## config.mk

```make
export PLATFORM = asap7
export DESIGN_NAME = activation_code_loader
export DESIGN_NICKNAME = d
export VERILOG_FILES = /design/src/rtl/activation_code_loader_pkg.sv /design/src/rtl/activation_code_loader.sv
export SDC_FILE = /design/constraint.sdc
export NUM_CORES = 1
export LEC_CHECK = 0
export BUFFER_PORTS_ARGS = -buffer_cell BUFx2_ASAP7_75t_R
export CORE_MARGIN = 1.5
export CORE_UTILIZATION = 45
export CORNER = BC
export DETAILED_ROUTE_END_ITERATION = 16
export GPL_TIMING_DRIVEN = 0
export PLACE_DENSITY = 0.65
export SYNTH_ARGS = -nofsm -noshare
export SYNTH_HDL_FRONTEND = slang
export SYNTH_SLANG_ARGS = --single-unit
export TNS_END_PERCENT = 10
```

## constraint.sdc

```tcl
# times in ps, capacitances in fF
create_clock -name clk_in -period 430 [get_ports clk_in]
set_input_delay 43 -clock clk_in [delete_from_list [all_inputs] [get_ports clk_in]]
set_output_delay 43 -clock clk_in [all_outputs]
set_load 10 [all_outputs]
```

## src/rtl/activation_code_loader_pkg.sv

```systemverilog
// Shared definitions for the activation code loader: FSM state encoding,
// default code geometry and the failed-attempt counter type.
package activation_code_loader_pkg;

  // Default geometry: four 32-bit host words make one 128-bit code.
  localparam int LDR_WORD_W    = 32;
  localparam int LDR_NUM_WORDS = 4;
  localparam int LDR_CODE_W    = LDR_WORD_W * LDR_NUM_WORDS;

  // Failed attempts allowed before permanent lockout (legal 1..15).
  localparam int LDR_MAX_FAILS = 3;

  // Failed-attempt counter; 4 bits covers the whole legal MAX_FAILS range.
  typedef logic [3:0] fail_cnt_t;

  // Loader states. ACCEPTED and LOCKED are only left through reset.
  typedef enum logic [2:0] {
    ST_IDLE     = 3'd0,
    ST_LOAD     = 3'd1,
    ST_CHECK    = 3'd2,
    ST_ACCEPTED = 3'd3,
    ST_LOCKED   = 3'd4
  } state_e;

endpackage : activation_code_loader_pkg

```

## src/rtl/activation_code_loader.sv

```systemverilog
// Activation code loader: assembles a code from host words, presents it to
// the comparator only once complete, samples the comparator verdict, counts
// failed attempts and latches either a matching code or a lockout.
module activation_code_loader
  import activation_code_loader_pkg::*;
#(
  parameter int WORD_W    = LDR_WORD_W,
  parameter int NUM_WORDS = LDR_NUM_WORDS,
  parameter int MAX_FAILS = LDR_MAX_FAILS
) (
  input  logic                        clk_in,
  input  logic                        rst_n,
  input  logic                        wr_valid,
  input  logic [WORD_W-1:0]           wr_data,
  output logic                        wr_ready,
  input  logic                        abort,
  output logic [WORD_W*NUM_WORDS-1:0] activation_code,
  input  logic                        enable_in,
  output logic                        accepted,
  output logic                        locked,
  output logic [3:0]                  fail_count,
  output logic                        busy
);

  localparam int CODE_W = WORD_W * NUM_WORDS;
  // Keep the index at least one bit wide so a single-word build still elaborates.
  localparam int IDX_W  = (NUM_WORDS > 1) ? $clog2(NUM_WORDS) : 1;

  typedef logic [IDX_W-1:0] idx_t;

  localparam idx_t      LAST_IDX   = idx_t'(NUM_WORDS - 1);
  localparam fail_cnt_t FAIL_LIMIT = fail_cnt_t'(MAX_FAILS);

  state_e            state_q;
  idx_t              idx_q;
  logic [CODE_W-1:0] buf_q;
  logic [CODE_W-1:0] code_q;
  logic [CODE_W-1:0] buf_d;
  fail_cnt_t         fail_cnt_q;
  fail_cnt_t         fail_cnt_d;
  fail_cnt_t         fail_count_q;
  logic              accepted_q;
  logic              locked_q;
  logic              xfer;

  // Only IDLE and LOAD take words; gated by reset so the reset cycle shows 0.
  assign wr_ready = rst_n & ((state_q == ST_IDLE) | (state_q == ST_LOAD));
  assign xfer     = wr_valid & wr_ready;
  assign busy     = (state_q == ST_LOAD) | (state_q == ST_CHECK);

  assign activation_code = code_q;
  assign accepted        = accepted_q;
  assign locked          = locked_q;
  assign fail_count      = fail_count_q;

  // Incremented failure count used when a check is rejected.
  assign fail_cnt_d = fail_cnt_q + 4'd1;

  // Buffer with the incoming word dropped into the slot selected by the index.
  for (genvar gi = 0; gi < NUM_WORDS; gi++) begin : g_word_slot
    assign buf_d[gi*WORD_W +: WORD_W] =
      (idx_q == idx_t'(gi)) ? wr_data : buf_q[gi*WORD_W +: WORD_W];
  end

  // Loader FSM with registered status outputs.
  always_ff @(posedge clk_in) begin
    if (!rst_n) begin
      state_q      <= ST_IDLE;
      idx_q        <= '0;
      buf_q        <= '0;
      code_q       <= '0;
      fail_cnt_q   <= '0;
      fail_count_q <= '0;
      accepted_q   <= 1'b0;
      locked_q     <= 1'b0;
    end else begin
      // Status flags trail the state register by one cycle, which gives the
      // two-edge latency from the last word to the visible verdict.
      accepted_q   <= (state_q == ST_ACCEPTED);
      locked_q     <= (state_q == ST_LOCKED);
      fail_count_q <= fail_cnt_q;

      case (state_q)
        ST_IDLE: begin
          // Index is always 0 here, so buf_d carries word 0 in the low slot.
          if (xfer) begin
            buf_q <= buf_d;
            if (NUM_WORDS == 1) begin
              idx_q   <= '0;
              code_q  <= buf_d;
              state_q <= ST_CHECK;
            end else begin
              idx_q   <= idx_t'(1);
              state_q <= ST_LOAD;
            end
          end
        end

        ST_LOAD: begin
          // Abort wins over a word arriving in the same cycle.
          if (abort) begin
            buf_q   <= '0;
            idx_q   <= '0;
            state_q <= ST_IDLE;
          end else if (xfer) begin
            buf_q <= buf_d;
            if (idx_q == LAST_IDX) begin
              idx_q   <= '0;
              code_q  <= buf_d;
              state_q <= ST_CHECK;
            end else begin
              idx_q <= idx_q + idx_t'(1);
            end
          end
        end

        ST_CHECK: begin
          // Comparator result is valid for the whole single CHECK cycle.
          if (enable_in) begin
            state_q <= ST_ACCEPTED;
          end else begin
            buf_q      <= '0;
            code_q     <= '0;
            fail_cnt_q <= fail_cnt_d;
            if (fail_cnt_d == FAIL_LIMIT) begin
              state_q <= ST_LOCKED;
            end else begin
              state_q <= ST_IDLE;
            end
          end
        end

        ST_ACCEPTED: begin
          // Hold the matching code so the comparator keeps enable asserted.
          state_q <= ST_ACCEPTED;
        end

        ST_LOCKED: begin
          // Code already cleared on entry; counter stays at the limit.
          state_q <= ST_LOCKED;
        end

        default: begin
          state_q <= ST_IDLE;
          idx_q   <= '0;
          buf_q   <= '0;
          code_q  <= '0;
        end
      endcase
    end
  end

endmodule : activation_code_loader

```

# Word-level counts from Yosys, hierarchy flattened
# Cells that the tools add are included.
# W data, S select, Z words.
classes:
  n_lt_le_gt_ge: 0
  n_addsub: 2
  mul: 0
  mux: 24
  n_eq_ne: 15
  n_reduce_logical: 10
  bitwise: 8
  n_shift: 0
  n_div: 0
ops:
  columns: ["cell", "count"]
  rows:
  - ["$mux W128", 6]
  - ["$pmux W128 S4", 1]
  - ["$pmux W128 S3", 1]
  - ["$mux W32", 4]
  - ["$mux W3", 6]
  - ["$pmux W3 S5", 1]
  - ["$mux W2", 4]
  - ["$ne A2 B2 Y1 const B", 4]
  - ["$eq A3 B2 Y1 const B", 2]
  - ["$pmux W2 S3", 1]
  - ["$reduce_and A3 Y1", 2]
  - ["$reduce_or A3 Y1", 2]
  - ["$reduce_and A5 Y1", 1]
  - ["$add A4 B1 Y4 const B", 1]
  - ["$eq A2 B2 Y1 const B", 2]
  - ["$eq A4 B2 Y1 const B", 1]
  - ["$not A1 Y1", 4]
  - ["$reduce_and A2 Y1", 2]
  - ["$eq A3 B1 Y1 const B", 1]
  - ["$eq A3 B3 Y1 const B", 1]
  - ["$logic_not A3 Y1", 1]
  - ["$ne A3 B2 Y1 const B", 1]
  - ["$ne A3 B3 Y1 const B", 1]
  - ["$add A2 B1 Y2 const B", 1]
  - ["6 further kinds", 8]
totals:
  register_bits: 271
  word_cells: 67
  out_inout_bits: 136
  mem_bits_rw: 0
  romBits: 0
  mem_count: 0
  inputBits: 37
  latch_bits: 0

# Depth between registers and ports, before layout
# Gate-level depths: netlist of the first run.
depth:
  word_depth: 7
  depth_mapped: 8
  mapped_depth_nobuf: 4

# Least setup slack after synthesis of the first run
# Ideal clock, no wire load.
synth_path:
  kind: "register to register"
  start: "reg state_q[0]"
  end: "reg code_q[100] (netlist: activation_code[100])"
  path_slack_ps: 234.6
  t_required_ps: 414.9
  t_arrival_ps: 180.2
  stages_incl_launch_ff: 8
  n_path_buf: 3
  setup_ps: 15.1
  path_cell_list: "DFFHQNx1 INVx3 OA211x2 BUFx3 BUFx3 BUFx3 OA31x2 AO21x1"
synth_via:
  elab_chain_cells: 6
  elab_cells_between_ends: 16
  cone_classes: "8 x eq/ne; 1 x mux; 4 x bitwise; 3 x reduce/logical"
synth_rtl:
  columns: ["element", "line_no", "source"]
  rows:
  - ["start: declaration", "activation_code_loader.sv:34", "state_e state_q;"]
  - ["start signal: assignment", "activation_code_loader.sv:68", "state_q <= ST_IDLE;"]
  - ["start signal: assignment", "activation_code_loader.sv:91", "state_q <= ST_CHECK;"]
  - ["start signal: assignment", "activation_code_loader.sv:94", "state_q <= ST_LOAD;"]
  - ["$eq A3 B1 Y1 / $logic_not A3 Y1 (equally long branches)", "activation_code_loader.sv:47, activation_code_loader.sv:83", null]
  - ["$or A1 B1 Y1", "activation_code_loader.sv:47", "assign wr_ready = rst_n & ((state_q == ST_IDLE) | (state_q == ST_LOAD));"]
  - ["$and A1 B1 Y1", "activation_code_loader.sv:47", null]
  - ["$and A1 B1 Y1", "activation_code_loader.sv:48", "assign xfer = wr_valid & wr_ready;"]
  - ["$ne A2 B2 Y1 (no line)", null, null]
  - ["$reduce_and A5 Y1 (no line)", null, null]
  - ["end signal: assignment", "activation_code_loader.sv:90", "code_q <= buf_d;"]
  - ["end signal: assignment", "activation_code_loader.sv:109", "code_q <= buf_d;"]
  - ["end: declaration", "activation_code_loader.sv:37", "logic [CODE_W-1:0] code_q;"]
# Several ways; a longest one is shown, not always the timed one.
# A chain may end at the register's enable or synchronous reset.

# Worst setup path in the final report of the first run
layout_path:
  start: "reg state_q[1]"
  end: "out busy"
layout_via:
  elab_chain_cells: 2
  elab_cells_between_ends: 3
  cone_classes: "2 x eq/ne; 1 x bitwise"
layout_rtl:
  columns: ["element", "line_no", "source"]
  rows:
  - ["$eq A3 B1 Y1 / $eq A3 B2 Y1 (equally long branches)", "activation_code_loader.sv:49", "assign busy = (state_q == ST_LOAD) | (state_q == ST_CHECK);"]
  - ["$or A1 B1 Y1 *", "activation_code_loader.sv:49", null]
  - ["end: declaration", "activation_code_loader.sv:22", "output logic busy"]
# Mark *: on every way between the ends. The rest lies on a longest branch, timed or not.

==> results by group, run 1 <==
Die
  • Io pins: about 170
  • Die area: ~700 um2
  • Core area: roughly 540 um2
  • Die Y: about 26 um
  • FP Rows: 86
  • Initial Util: 45.5%
  • Die W: 26.5 um

CTS
  • Later-pin clock latency in the skew report: 68 ps
  • Clock transition at the registers of the reported paths: around 14 ps
  • Total CTS buffers: 17
  • CTS tree: done
  • Post-CTS Setup Inserts: 0
  • Root Driver: BUFx8
  • CTS H-tree depth: 1
  • Post-cts resize count: 0
  • CTS sink cnt: between 200 and 300
  • Clock Path Buffers: 3
  • Post-CTS Hold Buffers: 0

Global routing
  • First-pass GRT wire length: 9.73 mm
  • Total congestion overflow: 0
  • Vias in the first global route: 16207
  • Largest net degree at the start of global routing: 24
  • Total Routing Usage GR: between 10% and 20%

Drt
  • Routed wire length: roughly 6.7 mm
  • Initial drt markers: 300
  • Vias post-DR: roughly 18000
  • M3 routed WL: roughly 3.2 mm
  • DRC: 0
  • Avg Vias per Cell: between 8 and 9
  • Drt first pass iters: 4
  • Antenna viol nets, final: 0
  • M4 routed WL: approximately 700 um
  • Wire per inst: 2.97 um
  • M2 WL: around 2.6 mm

Worst setup path
  • Crit start category: register
  • Crit path max-delay family: buffers and inverters
  • CP cell instances: BUFx6f > XOR2x2 > AND2x2 > BUFx2
  • Reg-to-reg startpoint: state_q[0]
  • Reg2reg end: activation_code[88]
  • Setup crit end kind: primary output
  • Critical path's largest stage delay: 45 ps
  • Slowest-stage cell, CP: DFFHQNx1
  • R2R Setup Slk: between 150 and 200 ps
  • Setup CP Type: reg -> out
  • Buf+Inv Stages, Crit Path: 2
  • WP data required: approximately 390 ps
  • Crit path max fanout: 10
  • Worst r2r path cells: 7
  • CP arrival: 201 ps

Timing
  • Slew Viols, Final: 0
  • Max frequency: 4100 MHz
  • Fin. Hold Viols: 0
  • Max transition margin: between 80% and 90%
  • Min Tclk post-route: approximately 240 ps
  • Worst slew pin tran: around 54 ps
  • Clk_skew: 6.31 ps
  • RSZ-0062 raised after global routing: false
  • Period utilisation layout: 56.8%
  • Final setup violation count: 0
  • Final TNS setup: 0 ps

Pwr
  • Clk network pwr share: a little over a third
  • Max VDD drop: approximately 3.9 mV
  • Internal: 1.60 mW
  • Seq pwr share: 45.9%
  • Tot Pwr: 2.22 mW
  • PD cells: approximately 8000 nW/um2
  • Switching Fraction: about 28%
  • P_leak: around 190 nW
  • Logic pwr share: roughly 19%
  • P_sw: 0.612 mW

Logic synthesis
  • Area contributors post-synth: DFFHQNx1 (32%), OA31x2 (17%), OA21x2 (11%)
  • Mean Syn Cell Area: approximately 0.13 um2
  • Synth Flop Type: DFFHQNx1
  • Register area share after synthesis: around a third
  • Post-synth ARST share: 0%
  • Cells after synthesis: about 1900
  • Count leader, synth: OA21x2
  • Yosys Warn Count: 1
  • Number of synthesized register bits: roughly 270
  • Top-area cell type share of the netlist area: between 30% and 40%
  • Number of distinct library cells after synthesis: 34
  • Commonest cells in the synthesized netlist: OA21x2 (277), DFFHQNx1 (271), AND2x2 (202)
  • Synth Net Count: about 1900
  • Mapped cell area: around 250 um2
  • Leading area contributor after synthesis: DFFHQNx1

Place
  • IO buf count: ~170
  • Gpl congestion: roughly 0.59
  • DP HPWL: between 4 and 5 mm
  • Placed cells: 2216

Worst hold path
  • Worst Hold End: idx_q[0]
  • Min-delay src: abort
  • HP Class: in -> reg
  • Hold depth: 4

Final layout
  • Nets@finish: 2100
  • Fin cells: approximately 2200
  • Layout fillers: 2752
  • Diode count: 0
  • Area delta synth->final: 9.86%
  • Share of cells above drive strength 1: between 50% and 60%

Outcome
  • Status: completed

Run
  • Max-cap violations: 0
[placed cells by master (no fill, tap or decap), types with 2 or more instances in the layout]
cell / netlist / final
AND3x1: 68 / 68
NAND2x1: 90 / 90
AND5x1: 3 / 3
OR3x1: 2 / 2
BUFx16f: 0 / 14
BUFx6f: 6 / 6
BUFx8: 0 / 3
BUFx3: 45 / 45
OA211x2: 93 / 93
OA21x2: 277 / 277
AND2x2: 202 / 202
BUFx12f: 13 / 13
OA31x2: 192 / 192
AO21x1: 162 / 162
BUFx12: 0 / 4
NOR3x1: 3 / 3
DFFHQNx1: 271 / 271
AOI211x1: 2 / 2
BUFx2: 146 / 317
AOI21x1: 60 / 60
XNOR2x2: 2 / 2
OR2x2: 2 / 2
AND4x1: 5 / 5
INVx1: 182 / 182
BUFx4f: 1 / 5
NAND2x2: 2 / 2
OAI21x1: 34 / 34
[area by class of cell]
type	count	area, um2	share of cell area (%)
clock buffers	25	6.42	2.36
multi-input cells	1207	141	52.0
plain buffers	212	19.1	7.02
clock inverters	2	0.510	0.188
well taps	172	5.02	1.84
inverters	183	8.03	2.95
flip-flops and latches	271	79.0	29.1
repair buffers	171	12.5	4.58
[cells by family (layout without fill, tap and decap cells)]
| logic type | count (synthesis) | after routing | synth area share [%] |
|---|---|---|---|
| AO/OA/AOI/OAI | 822 | 822 | 43.2 |
| buffers and inverters | 395 | 593 | 11.0 |
| AND/OR/NAND/NOR | 382 | 382 | 13.8 |
| flip-flops | 271 | 271 | 31.9 |
| XOR/XNOR | 3 | 3 | 0.194 |
[per-layer routing]
metal	vias up	part of all wire, %	track usage [%]
M1	6821	-	-
M2	10216	39	26.7
M3	1123	48	22.4
M4	169	11	2.59
M5	2	2.3	1.63
M6	0	0.030	0
M7	-	0	0
[state kept, by name (all words and copies together) (netlist names)]
register	cells
fail_count	4
buf_q	128
state_q	3
locked	1
idx_q	2
fail_cnt_q	4
activation_code	128
accepted	1
[how the worst max path moves through the flow]
stage                          start                    to  slack (ps)  cells past startpoint
after detailed placement    wr_valid   activation_code[94]         193                      8
after floorplan           state_q[0]  activation_code[100]         235                      7
after global placement         rst_n             buf_q[18]         195                      6
final                     state_q[1]                  busy         186                      4
after CTS                 state_q[1]                  busy         184                      4
after global routing      state_q[1]                  busy         180                      4
[stage by stage]
stage | instance area [um2] | hold WS (ps) | worst slack [ps] | utilization [%]
global placement | 265 | 41.7 | 195 | 48.7
floorplan | 248 | 38.4 | 235 | -
CTS | 272 | 11.7 | 184 | 50.0
finish | 272 | 16.2 | 186 | 50.0
global route | 272 | 14.4 | 180 | 50.0
detailed placement | 265 | 40.5 | 193 | 48.7
[worst reg2reg max path, stage delays in order (launching register included)]
cell and delay [ps]:
DFFHQNx1 56, INVx3 21, OA211x2 26, BUFx3 18, BUFx3 29, BUFx3 35, OA31x2 28, AO21x1 11
[power groups by stage]
stage | logic, mW | clock network (mW) | registers [mW]
floorplan | 0.342 | 0 | 1.05
global placement | 0.403 | 0 | 1.05
detailed placement | 0.406 | 0 | 1.05
CTS | 0.408 | 0.791 | 1.02
global route | 0.424 | 0.817 | 1.02
finish | 0.410 | 0.789 | 1.02
No activity file was read; power rests on OpenSTA's default activity.
==> inputs of run 2 (changes only) <==
==> constraint.sdc (replaced) <==
# times in ps, capacitances in fF
create_clock -name clk_in -period 230 [get_ports clk_in]
set_input_delay 23 -clock clk_in [delete_from_list [all_inputs] [get_ports clk_in]]
set_output_delay 23 -clock clk_in [all_outputs]
set_load 10 [all_outputs]
==> run 2 against run 1 <==
Compared with the run above:
- design area rose by 0.11%
- sequential share of layout area about the same
- critical path depth did not move
- first-iteration DRC count is 0.33% higher
- power up 87%
- routed wire length grew 0.14%
- via count is 0.32% lower
- critical path type unchanged
- largest cell class unchanged
==> results by group, run 2 (synthesis results as in run 1) <==
Worst setup path
  • CP cell instances: BUFx6f > XOR2x2 > AND2x2 > BUFx2
  • R2R Setup Slk: 8 ps (-187 ps)
  • WP data required: 207 ps (-180 ps)
  • Crit path max-delay family: buffers and inverters
  • Buf+Inv Stages, Crit Path: 2 (unchanged)
  • Crit path max fanout: 10 (unchanged)
  • CP arrival: 201 ps (about the same)
  • Setup crit end kind: primary output
  • Slowest-stage cell, CP: DFFHQNx1
  • Setup CP Type: reg -> out
  • Crit start category: register
  • Critical path's largest stage delay: 45 ps (about the same)

Final layout
  • Layout fillers: 2752 (unchanged)
  • Commonest non-fill, non-tap cell in the layout: BUFx2
  • Area delta synth->final: 9.98%
  • Post-route cell area: 272 um2 (+0.11%)
  • Share of cells above drive strength 1: 57.3% (+0.11 points)
  • Diode count: 0 (unchanged)
  • Commonest cells after routing, fill and taps aside: BUFx2 (319), OA21x2 (277), DFFHQNx1 (270), AND2x2 (202), OA31x2 (192)
  • Nets@finish: 2103 (+0.14%)

Global routing
  • Total congestion overflow: 0 (unchanged)
  • Vias in the first global route: 16212 (+0.031%)
  • First-pass GRT wire length: 9.74 mm (about the same)
  • Total Routing Usage GR: 11.0% (about the same)
  • Largest net degree at the start of global routing: 24 (unchanged)

Pwr
  • Max VDD drop: 7.20 mV (+87%)
  • P_leak: 192 nW (+0.18%)
  • Tot Pwr: 4.15 mW (+87%)
  • PD cells: 15200 nW/um2 (+87%)

Timing
  • Final TNS setup: 0 ps (unchanged)
  • Period utilisation layout: 97.2%
  • Final setup violation count: 0 (unchanged)
  • Worst slew pin tran: 55.6 ps (+1.28 ps)
  • Min Tclk post-route: about 220 ps
  • Slew Viols, Final: 0 (unchanged)
  • RSZ-0062 raised after global routing: false
  • Hold Slack: 8.85 ps (-7.38 ps)
  • Max frequency: approximately 4500 MHz
  • Max transition margin: 82.6% (-0.40 points)
  • Fin. Hold Viols: 0 (unchanged)
  • Clk_skew: 6.15 ps (-0.152 ps)

Die
  • Die Y: 26.5 um (unchanged)
  • Io pins: 173 (unchanged)
  • Core area: 544 um2 (unchanged)
  • Die area: 700 um2 (unchanged)
  • Initial Util: 45.5% (unchanged)
  • Die W: 26.5 um (unchanged)
  • FP Rows: 86 (unchanged)

Drt
  • M2 WL: 2.61 mm (about the same)
  • DRC: 0 (unchanged)
  • Drt first pass iters: 4 (unchanged)
  • Wire per inst: 2.97 um (about the same)
  • M4 routed WL: 717 um (+0.70%)
  • Initial drt markers: 301 (+0.33%)
  • Routed wire length: 6.67 mm (+0.14%)
  • M3 routed WL: 3.20 mm (+0.38%)
  • Avg Vias per Cell: 8.14 (-0.46%)
  • Vias post-DR: 18272 (-0.32%)
  • Antenna viol nets, final: 0 (unchanged)

CTS
  • CTS sink cnt: 271 (unchanged)
  • Later-pin clock latency in the skew report: 67 ps (about the same)
  • Clock transition at the registers of the reported paths: 15 ps (about the same)
  • Root Driver: BUFx8
  • CTS H-tree depth: 1 (unchanged)
  • Total CTS buffers: 17 (unchanged)
  • Clock Path Buffers: 3 (unchanged)
  • CTS tree: done

Place
  • DP HPWL: 4.78 mm (unchanged)
  • Gpl congestion: 0.593 (unchanged)
  • Area after DPL: 265 um2 (unchanged)
  • IO buf count: 171 (unchanged)

Run
  • Max-cap violations: 0 (unchanged)

Outcome
  • Status: completed

Worst hold path
  • HP Class: in -> reg
[run 2: cell count changes in the layout (fill, tap and decap cells not counted)]
| cell | delta |
|---|---|
| BUFx6f | +1 |
| BUFx2 | +2 |
| DFFHQNx1 | -1 |
| DFFHQNx2 | +1 |
[run 2: cell type report]
class	instances	area [um2]	area share (%)
buffer	212	19.1	7.01
clock buffer	25	6.42	2.36
clock inverter	2	0.510	0.187
inverter	183	8.03	2.95
multi-input combinational	1207	141	51.9
sequential	271	79.0	29.0
tap	172	5.02	1.84
timing repair buffer	174	12.8	4.68
[run 2: path summary, 6_finish.rpt]
kind	start	endpoint	cells after the start
hold / removal	wr_data[1]	activation_code[97]	4
setup reg to reg	state_q[0]	activation_code[88]	7
setup / recovery	state_q[1]	busy	4
hold reg to reg	fail_cnt_q[3]	fail_count[3]	1
[run 2: layer usage]
layer / up-vias / part of all wire [%] / GRT usage [%]
M1: 6827 / - / -
M2: 10180 / 39 / 26.8
M3: 1117 / 48 / 22.4
M4: 148 / 11 / 2.53
M5: 0 / 2.2 / 1.63
M6: 0 / 0 / 0
M7: - / 0 / 0
[run 2: repair_timing]
item / 4_1_cts / 5_1_grt
setup endpoints to repair: 0 / 94
setup buffers: 0 / 1
hold buffers: 2 / 0
gates resized for setup: 0 / 1
endpoints found under the hold margin: 2 / 0
[run 2: worst min-delay path, cell delays in order]
cell,delay [ps]
BUFx2,16
OA21x2,19
AND2x2,13
AO21x1,13
[run 2: per-stage QoR]
stage / setup slack [ps] / utilization [%] / cells
final: 6.34 / 50.0 / 2246
after global routing: 0.437 / 50.0 / 2246
after detailed placement: 0.826 / 48.7 / 2216
after global placement: 2.18 / 48.7 / 2216
after CTS: 0.768 / 50.0 / 2245
after floorplan: 34.6 / - / 1873
[run 2: where the power goes]
| group | switching [mW] | leakage, nW | internal, mW |
|---|---|---|---|
| Clock | 0.687 | 6.60 | 0.786 |
| Combinational | 0.412 | 141 | 0.358 |
| Sequential | 0.0450 | 44.5 | 1.86 |
